`src/rtl/parity_pkg.sv`:
```
// Shared definitions for the parity generator/checker: default width,
// parity-sense constants and a width-generic population count.
package parity_pkg;

  localparam int DATA_W    = 8;
  localparam bit PAR_EVEN  = 1'b0;
  localparam bit PAR_ODD   = 1'b1;

  // Widest word popcount accepts; narrower words are zero-extended by the caller.
  localparam int MAX_POP_W = 256;

  function automatic int unsigned popcount(input logic [MAX_POP_W-1:0] v);
    int unsigned cnt;
    cnt = 0;
    for (int i = 0; i < MAX_POP_W; i++) begin
      cnt += {31'd0, v[i]};
    end
    return cnt;
  endfunction

endpackage

```
`src/rtl/parity_reduce.sv`:
```
// Combinational reduction of a data word into its XOR parity and its
// count of set bits.
module parity_reduce
  import parity_pkg::*;
#(
  parameter int WIDTH = DATA_W,
  parameter int CW    = $clog2(WIDTH + 1)
) (
  input  logic [WIDTH-1:0] a,
  output logic             par,
  output logic [CW-1:0]    cnt
);

  logic [MAX_POP_W-1:0] ext;

  always_comb begin
    ext            = '0;
    ext[WIDTH-1:0] = a;
    par            = ^a;
    cnt            = CW'(popcount(ext));
  end

endmodule

```
`src/rtl/parity1_unit.sv`:
```
// Registered parity generator/checker: on each enabled edge captures the
// parity bit and ones count of the input word and pulses vld for one cycle.
module parity1_unit
  import parity_pkg::*;
#(
  parameter int WIDTH = DATA_W,
  parameter bit ODD   = PAR_EVEN,
  parameter int CW    = $clog2(WIDTH + 1)
) (
  input  logic             clk,
  input  logic             rst,
  input  logic [WIDTH-1:0] a,
  input  logic             en,
  output logic             chk,
  output logic             vld,
  output logic [CW-1:0]    ones
);

  logic          par;
  logic [CW-1:0] cnt;

  parity_reduce #(
    .WIDTH(WIDTH),
    .CW   (CW)
  ) u_reduce (
    .a  (a),
    .par(par),
    .cnt(cnt)
  );

  // Results only load on enabled edges, so a (even if X) is ignored while en=0.
  always_ff @(posedge clk or posedge rst) begin
    if (rst) begin
      chk  <= 1'b0;
      vld  <= 1'b0;
      ones <= '0;
    end else begin
      vld <= en;
      if (en) begin
        chk  <= par ^ ODD;
        ones <= cnt;
      end
    end
  end

endmodule

```
`config.mk`:
```
export PLATFORM = ihp-sg13g2
export DESIGN_NAME = parity1_unit
export DESIGN_NICKNAME = d
export VERILOG_FILES = /design/src/rtl/parity_pkg.sv /design/src/rtl/parity_reduce.sv /design/src/rtl/parity1_unit.sv
export SDC_FILE = /design/constraint.sdc
export NUM_CORES = 1
export LEC_CHECK = 0
export ABC_AREA = 0
export BUFFER_PORTS_ARGS = -buffer_cell sg13g2_buf_1
export CORE_UTILIZATION = 25
export CTS_BUF_LIST = sg13g2_buf_16
export CTS_CLUSTER_SIZE = 6
export DETAILED_ROUTE_END_ITERATION = 7
export PLACE_DENSITY_LB_ADDON = 0.15
export REMOVE_ABC_BUFFERS = 1
export SYNTH_ARGS = -nofsm -noshare
export SYNTH_HDL_FRONTEND = slang
export SYNTH_SLANG_ARGS = --single-unit
```
`constraint.sdc`:
```
create_clock -name clk -period 1.1 [get_ports clk]
set_input_delay 0.22 -clock clk [delete_from_list [all_inputs] [get_ports clk]]
set_output_delay 0.22 -clock clk [all_outputs]
set_load 0.02 [all_outputs]
```
---- Word level (Yosys, flattened, before mapping) ----
Cells that the tools add are included.
Widths: inputs -> output; s select.
word-level totals
  register bits after elaboration ......... 6
  bits in latches ......................... 0
  bits in writable memories ............... 0
  bits in read-only memories .............. 0
  input bits .............................. 11
  output and inout bits ................... 6
  word-level logic and storage cells ...... 11
  memories kept ........................... 0
operators by class
  add/sub/neg operators ................... 7
  $mul .................................... 0
  divide/modulo/power cells ............... 0
  order comparisons ....................... 0
  equal/unequal tests ..................... 0
  shift operators ......................... 0
  mux-type cells .......................... 0
  bitwise logic cells ..................... 0
  reduce and logical (&&, ||, !) cells .... 1
operators with widths
  kind              number
  $add 4x1->4       6
  $reduce_xor 8->1  1
  $add 1x1->2       1

---- Longest topological paths before layout ----
Gate-level depths: netlist of the first run.
  depth after elaboration ................. 7
  gate-level depth with buffers ........... 7
  mapped depth without buffers ............ 6

---- Hierarchy ----
Synthesis of the first run repeated with hierarchy kept, for this count alone.
unflattened totals
  cell total of the unflattened synthesis .. 76
  area, all modules ....................... 1014.2 um^2
by module, submodules not included
  module         instances  cells each  area each (um^2)  sequential area each (um^2)
  parity_reduce  1          64          624.1             0.0
  parity1_unit   1          12          390.1             293.9

---- Worst setup path before layout of the first run ----
No wires, ideal clock.
  path type ............................... input-to-reg
  from .................................... input a[6]
  to ...................................... register ones[1]
  library setup time ...................... 119 ps
  arrival time ............................ 1046 ps
  required time ........................... 981 ps
  path slack .............................. -65 ps
  cell stages on the path ................. 7
  path buffers ............................ 1
  path through ............................ buf_16 > xnor2_1 > a221oi_1 > or4_1 > a21o_1 > or4_1 > nand3_1
between the ends
  longest elaborated chain between the ends .. 2
ends and longest elaborated chain
  what                       line                source
  from (decl)                parity1_unit.sv:12  input logic [WIDTH-1:0] a,
  $add 4x1->4 (2 in series)  parity_pkg.sv:16    cnt += {31'd0, v[i]};
  to (signal assigned)       parity1_unit.sv:41  ones <= cnt;
  to (decl)                  parity1_unit.sv:16  output logic [CW-1:0] ones
No other way between the ends.
A chain may end at the register's enable or synchronous reset.

---- Worst setup path in the final report of the first run ----
  from .................................... input a[7]
  to ...................................... register ones[1]
between the ends
  longest elaborated chain between the ends .. 1
ends and longest elaborated chain
  what         line
  $add 4x1->4  parity_pkg.sv:16
No other way between the ends.

==> run_results.csv, run 1 <==
group,metric,value,unit
run_status,outcome,"completed",
timing,period_needed,1.020,ns
timing,max-slew-margin-rel,94.31,%
floorplanning,die_w,99.55,um
timing,worstMarginPinSlew,0.1427,ns
setup_path,reg2reg_depth,2,
min_path,hold_end,"vld",
routing,vias,624,
routing,routed_wirelength,2.047,mm
min_path,whs_path_depth,1,
synth,ys_ff_latch,5,
synth,synth_top_area_cell,"dfrbpq_1",
synth,synth.distinct_cells,22,
synth,yosysMostFrequentCell,"a21oi_1",
floorplanning,die_area,9909,sq um
clocking,cts.sinks,5,
timing,holdWs,0.2834,ns
setup_path,cp.required,1.10,ns
setup_path,cpMostUsedCell,"xnor2_1",
timing,finalSetupViolations,0,
clocking,clk_pin_slew,0.02,ns
setup_path,end_kind,"flop",
pwr,leakage,157.3,nW
pwr,p_seq_share,29.3,%
pwr,power_density,686.5,nW/um^2
setup_path,arrival,1.02,ns
synth,yosys_warnings,1,
clocking,clockBufferDepth,2,
routing,postRouteAntennaNets,0,
setup_path,cp-start-kind,"input pin",
clocking,cts_max_level,1,
synth,ys_top_cells_by_area,"dfrbpq_1 24%, a21oi_1 10%, xnor2_1 9.8%",
synth,ys.flop_type,"dfrbpq_1",
pwr,combPwrFrac,21.6,%
floorplanning,start_util,26.97,%
cells_and_area,num-nets-final,131,
pwr,power_switching,0.2047,mW
setup_path,path_class,"input pin to flop",
min_path,min_path_type,"input pin to flop",
setup_path,cp_slowest_cell,"mux2_1",
synth,ys_seq_area_share,23.52,%
setup_path,worstPathCellList,"buf_2 > xnor2_1 > xnor2_1 > mux2_1 > nand2_2 > or4_1 > nand3_1",
timing,post-route-period-util,92.77,%
routing,drc_errors,0,
cells_and_area,fin_cells,119,
timing,fmax,979.9,MHz
grt,gr-total-overflow,0,
synth,postSynthAreaPerCell,13.18,sq um
min_path,hold_start,"en",
timing,finalMaxSlewViolations,0,
clocking,cts_hold_buf,0,
synth,syn-cell-area,1041,sq um
clocking,clock_latency,0.12,ns
cells_and_area,layout-drive-gt1-share,16.81,%
clocking,root_buffer,"buf_16",
pwr,p_clk_share,49.1,%
synth,synth_top_cells_by_count,"12 x a21oi_1, 9 x inv_1, 8 x nand2_1, 8 x o21ai_1, 7 x xnor2_1",
setup_path,path_max_fanout,8,
pwr,peakVddDrop,0.001036,V
cells_and_area,diodes,0,
setup_path,reg2reg_to,"ones[2]",
clocking,tritoncts,"done",
synth,synth_top_area_share,23.52,%
grt,grt_max_degree,9,
floorplanning,core_area,3861,sq um
synth,netlist_instances,79,
timing,fanout_violations,0,
routing,dr.pass1.iters,3,
timing,report.final.hold_viol_count,0,
placed_design,gp_congestion,0.5129,
routing,via_per_inst,5.244,
routing,avgRoutedWirePerCell,17.20,um
floorplanning,die_height,99.55,um
grt,grt_pass1_wl,3.564,mm
timing,finClkSkew,0,ns
setup_path,r2r-start,"ones[2]",
grt,grt_use_total,3.156,%
setup_path,reg2reg_slack,0.69,ns
pwr,p_total,0.9803,mW
floorplanning,tap_cells,0,
pwr,swShare,20.88,%
placed_design,port_buffers,16,
grt,grt_pass1_vias,662,
routing,drt_iter0_markers,23,
cells_and_area,area_delta_synth_final,37.11,%
timing,rsz0062_at_grt,"no",
grt,antenna_found_initial,0,
floorplanning,io_pins,17,
clocking,numCtsBuffers,3,
setup_path,critPathMaxStageDelay,0.18,ns
pwr,p_int,0.7754,mW
placed_design,dpl.cell_count,115,
floorplanning,rows,16,
run,maxCapViolations,0,
==> worst max-delay path: cells and delay by family <==
kind / cells / cell delay, ns
XOR/XNOR: 2 / 0.23
buffers and inverters: 1 / 0.10
multiplexers: 1 / 0.18
AND/OR/NAND/NOR: 3 / 0.28
==> power by group through the flow <==
stage	registers, mW	logic [mW]	clock network (mW)
global placement	0.288	0.200	0
finish	0.287	0.212	0.481
detailed placement	0.290	0.198	0
global route	0.292	0.238	0.499
CTS	0.288	0.201	0.486
floorplan	0.311	0.0884	0
==> per-stage QoR <==
stage	worst slack (ns)	instance area, sq um	TNS (ns)	util (%)
global placement	-0.1519	1203	-0.3522	31.16
finish	0.07951	1428	0	36.98
detailed placement	-0.1436	1203	-0.3442	31.16
global route	0.006873	1428	0	36.98
floorplan	0.003537	896.3	0	-
CTS	0.009289	1355	0	35.10
==> state kept, by name (all words and copies together), names as in the netlist <==
| name | cells |
|---|---|
| vld | 1 |
| ones | 4 |
==> how the worst max path moves through the flow <==
stage,from,to,slack [ns]
global placement,a[6],ones[1],-0.15
CTS,a[7],ones[1],0.009
floorplan,a[6],ones[1],0.004
detailed placement,a[6],ones[1],-0.14
global route,a[7],ones[1],0.007
finish,a[7],ones[1],0.08
==> repair_timing <==
action,4_1_cts,5_1_grt
setup endpoints to repair,1,3
pin swaps,3,10
setup buffers,1,0
gates resized for setup,2,14
==> cell type report <==
class	instances	area (sq um)
Clock buffer	3	136.1
Multi-Input combinational cell	60	618.7
Inverter	9	48.99
Sequential cell	5	244.9
Timing Repair Buffer	41	373.8
Clock inverter	1	5.443
Fill cell	271	2433
==> cell families (layout without fill, tap and decap cells) <==
logic type | Yosys count | in the layout | share of synthesized area (%)
simple gates | 30 | 30 | 26.31
flops | 5 | 5 | 23.52
xor+xnor | 7 | 7 | 9.756
mux | 1 | 1 | 1.742
buf+inv | 14 | 54 | 18.64
compound gates | 22 | 22 | 20.03
==> metal layers <==
layer	up-vias	wire, um	global-route usage (%)
Metal1	354	-	-
Metal3	0	1027	5.265
Metal5	-	0	0
Metal4	0	0	0
Metal2	270	1020	7.626
==> layout by cell type (no fill, tap or decap) <==
| cell type | Yosys | routed |
|---|---|---|
| buf_1 | 1 | 29 |
| a21oi_1 | 12 | 11 |
| inv_1 | 9 | 10 |
| o21ai_1 | 8 | 8 |
| xnor2_1 | 7 | 7 |
| nand2_1 | 8 | 7 |
| buf_2 | 0 | 7 |
| nand3_1 | 5 | 5 |
| dfrbpq_1 | 5 | 5 |
| nor3_1 | 4 | 4 |
| nor2_1 | 4 | 3 |
| buf_16 | 2 | 3 |
| buf_8 | 2 | 3 |
| nand4_1 | 2 | 2 |
| or4_1 | 2 | 2 |
| buf_4 | 0 | 2 |
| nor2_2 | 0 | 1 |
| or3_1 | 1 | 1 |
| nor2b_2 | 0 | 1 |
| a21oi_2 | 0 | 1 |
| nand2b_1 | 1 | 1 |
| or2_2 | 1 | 1 |
| mux2_1 | 1 | 1 |
| nand2_2 | 0 | 1 |
| a221oi_1 | 1 | 1 |
| nand3b_1 | 1 | 1 |
| a21o_1 | 1 | 1 |
(Power assumes the default switching activity.)
==> run 2: changes to the inputs <==
- ABC_AREA: 0 -> 1
- CORE_AREA: not set -> 18 18 81 84
- CORE_UTILIZATION: 25 -> not set
- CTS_CLUSTER_DIAMETER: not set -> 80
- DIE_AREA: not set -> 0 0 99 102
==> run 2 against run 1 <==
Critical path depth grew 8. Global-route usage shrank 1.2 points. Area after synthesis shrank 32%. First-iteration DRC count shrank 57%. Utilization shrank 8.9 points. Synthesized cell count shrank 27%. The run now ends with setup timing unresolved. Clock power is essentially flat. Non-clock buffer count shrank 15. Wire length shrank 37%.
==> run_results.csv, run 2 <==
group,metric,value,unit
floorplanning,tap_cells,0,
routing,vias,374,
cells_and_area,layout-drive-gt1-share,29.89,%
floorplanning,start_util,17.69,%
cells_and_area,largest_registers,"ones: 4 flops, vld: 1 flops",
placed_design,port_buffers,16,
grt,antenna_found_initial,0,
synth,postSynthAreaPerCell,12.23,sq um
setup_path,critPathMaxStageDelay,0.15,ns
grt,grt_max_degree,6,
synth,ys_seq_area_share,34.53,%
placed_design,place_ws,-0.2687,ns
clocking,numCtsBuffers,3,
timing,rsz0062_at_grt,"yes",
timing,report.final.hold_viol_count,0,
setup_path,reg2reg_to,"ones[0]",
setup_path,arrival,1.22,ns
timing,fanout_violations,0,
clocking,clk_pin_slew,0.02,ns
routing,drc_errors,0,
setup_path,cp-start-kind,"input pin",
synth,synth.distinct_cells,17,
pwr,power_switching,0.1834,mW
floorplanning,die_area,10100,sq um
floorplanning,core_area,4010,sq um
cells_and_area,area_delta_synth_final,58.57,%
routing,metal4WireLength,0,um
setup_path,reg2reg_slack,0.70,ns
pwr,leakage,185.5,nW
routing,drt_iter0_markers,10,
setup_path,cp.required,1.10,ns
pwr,p_clk_share,51.7,%
synth,ys.flop_type,"dfrbpq_1",
pwr,p_int,0.7472,mW
cells_and_area,largest_reg_flops,4,
routing,via_per_inst,4.299,
routing,wl_metal3,601,um
grt,busiest_layer,"Metal2",
setup_path,cp_slowest_cell,"nand3_1",
pwr,p_seq_share,30.7,%
synth,yosys_warnings,1,
grt,gr-total-overflow,0,
pwr,p_total,0.9308,mW
setup_path,crit_buf_inv,2,
pwr,power_density,827.4,nW/um^2
min_path,min_path_type,"input pin to flop",
timing,period_needed,1.218,ns
clocking,cts.sinks,5,
timing,max-slew-margin-rel,93.30,%
timing,finalMaxSlewViolations,0,
timing,fin_ws,-0.1179,ns
floorplanning,die_w,99,um
min_path,hold_end,"vld",
grt,grt_pass1_vias,413,
timing,worstMarginPinSlew,0.1680,ns
clocking,root_buffer,"buf_16",
grt,metal3_usage,3.270,%
placed_design,gp_congestion,0.4549,
synth,netlist_instances,58,
run_status,outcome,"finished, violations left",
cells_and_area,final_util,28.05,%
synth,synth_top_area_share,34.53,%
synth,ys_ff_latch,5,
floorplanning,io_pins,17,
min_path,whs_path_depth,1,
setup_path,path_class,"input pin to flop",
setup_path,r2r-start,"ones[0]",
routing,avgRoutedWirePerCell,14.90,um
min_path,hold_start,"en",
pwr,swShare,19.70,%
grt,grt_use_metal2,4.560,%
timing,post-route-period-util,110.7,%
clocking,clockBufferDepth,2,
pwr,peakVddDrop,0.001222,V
routing,dr.pass1.iters,2,
floorplanning,die_height,102,um
run,maxCapViolations,0,
floorplanning,rows,17,
grt,grt_pass1_wl,2.088,mm
cells_and_area,final_cell_mix,"24 x buf_1, 13 x inv_1, 13 x nand2_2",
synth,yosysMostFrequentCell,"inv_1",
clocking,cts_max_level,1,
timing,finalSetupViolations,4,
synth,ys_top_cells_by_area,"dfrbpq_1 35%, nand2_2 12%, inv_1 10%",
pwr,combPwrFrac,17.6,%
run_status,failed_checks,"setup timing",
setup_path,reg2reg_depth,2,
setup_path,path_max_fanout,3,
setup_path,path_delay_family,"simple AND/OR/NAND/NOR gates",
placed_design,dp_hpwl,1.103,mm
cells_and_area,largest-register,"ones",
grt,grt_use_total,1.929,%
cells_and_area,diodes,0,
grt,metal4_usage,0,%
setup_path,cpMostUsedCell,"nand2_2",
routing,wl_metal2,694,um
clocking,clock_latency,0.12,ns
routing,routed_wirelength,1.296,mm
setup_path,worstPathCellList,"buf_8 > inv_4 > nand2_2 > nand3_1 > nand3_1 > nand3_1 > nand2_2 > nand2_2 > nand2_2 > nand2_2 > a21oi_2 > nor3_2 > nor2b_2 > nand2_2 > nand2_2",
synth,synth_top_area_cell,"dfrbpq_1",
timing,finClkSkew,0,ns
synth,syn-cell-area,709.4,sq um
setup_path,end_kind,"flop",
cells_and_area,layout_commonest_cell,"buf_1",
timing,fmax,821.1,MHz
cells_and_area,num-nets-final,99,
clocking,tritoncts,"done",
synth,synth_top_cells_by_count,"13 x inv_1, 9 x nand2_1, 8 x nand2_2, 5 x dfrbpq_1",
routing,postRouteAntennaNets,0,
==> run 2: changes by cell type after synthesis, sizes merged, moves of 2 or more <==
| cell | previous run | this run |
|---|---|---|
| inv | 9 | 14 |
| nand4 | 2 | 0 |
| buf | 5 | 1 |
| or4 | 2 | 0 |
| nand2 | 8 | 17 |
| a21oi | 12 | 6 |
| xnor2 | 7 | 2 |
| nor3 | 4 | 1 |
| o21ai | 8 | 2 |
==> run 2: per-layer routing <==
| layer | vias up | share of wire (%) |
|---|---|---|
| Metal1 | 236 | - |
| Metal2 | 138 | 54 |
| Metal3 | 0 | 46 |
| Metal4 | 0 | 0 |
| Metal5 | - | 0 |
==> run 2: through the flow <==
| stage | setup TNS, ns | hold slack (ns) | area, sq um | instances |
|---|---|---|---|---|
| after detailed placement | -0.9458 | 0.2785 | 869.1 | 80 |
| final | -0.4019 | 0.2458 | 1125 | 87 |
| after global routing | -1.042 | 0.2578 | 1125 | 87 |
| after CTS | -0.4342 | 0.2468 | 1107 | 86 |
| after floorplan | -0.2767 | 0.2522 | 702.2 | 57 |
| after global placement | -0.8602 | 0.2794 | 869.1 | 80 |
==> run 2: worst reg2reg max path: stages (launching register included) <==
cell and delay (ns):
dfrbpq_1 0.18, nor2_1 0.04, a21oi_1 0.06
==> run 2: power by group through the flow <==
stage                     registers (mW)  clock network [mW]  logic (mW)
after floorplan                    0.307                   0      0.0767
after global placement             0.287                   0       0.145
after detailed placement           0.287                   0       0.145
after CTS                          0.286               0.488       0.163
after global routing               0.288               0.499       0.183
final                              0.286               0.482       0.164
==> run 2: cells by family (layout without fill, tap and decap cells) <==
group	after synthesis	count (layout)	synth area share [%]
DFF	5	5	34.53
buffers and inverters	15	44	12.02
and+or+nand+nor	27	27	35.55
xor gates and xnor gates	3	3	6.138
AOI/OAI and AO/OA	8	8	11.76
==> run 2: cell type report <==
cell class              count  area, sq um
fillers                   292         2885
flip-flops and latches      5        244.9
multi-input cells          38        401.0
clock buffers               3        136.1
inverters                  14        94.35
repair buffers             26        243.1
clock inverters             1        5.443
==> run 2: worst max path at each step <==
stage                     start      end  slack (ns)  depth (start not counted)
after detailed placement   a[1]  ones[2]       -0.27                         13
after global routing       a[0]  ones[2]       -0.28                         14
after floorplan            a[0]  ones[2]       -0.09                         15
final                      a[1]  ones[2]       -0.12                         15
after global placement     a[1]  ones[2]       -0.24                         13
after CTS                  a[0]  ones[2]       -0.13                         15
==> run 2: repair_timing <==
action,CTS,global route
setup buffers,2,1
gates resized for setup,13,2
hold buffers,0,0
endpoints found under the setup margin,4,4
pin swaps,13,0
gates cloned,0,0
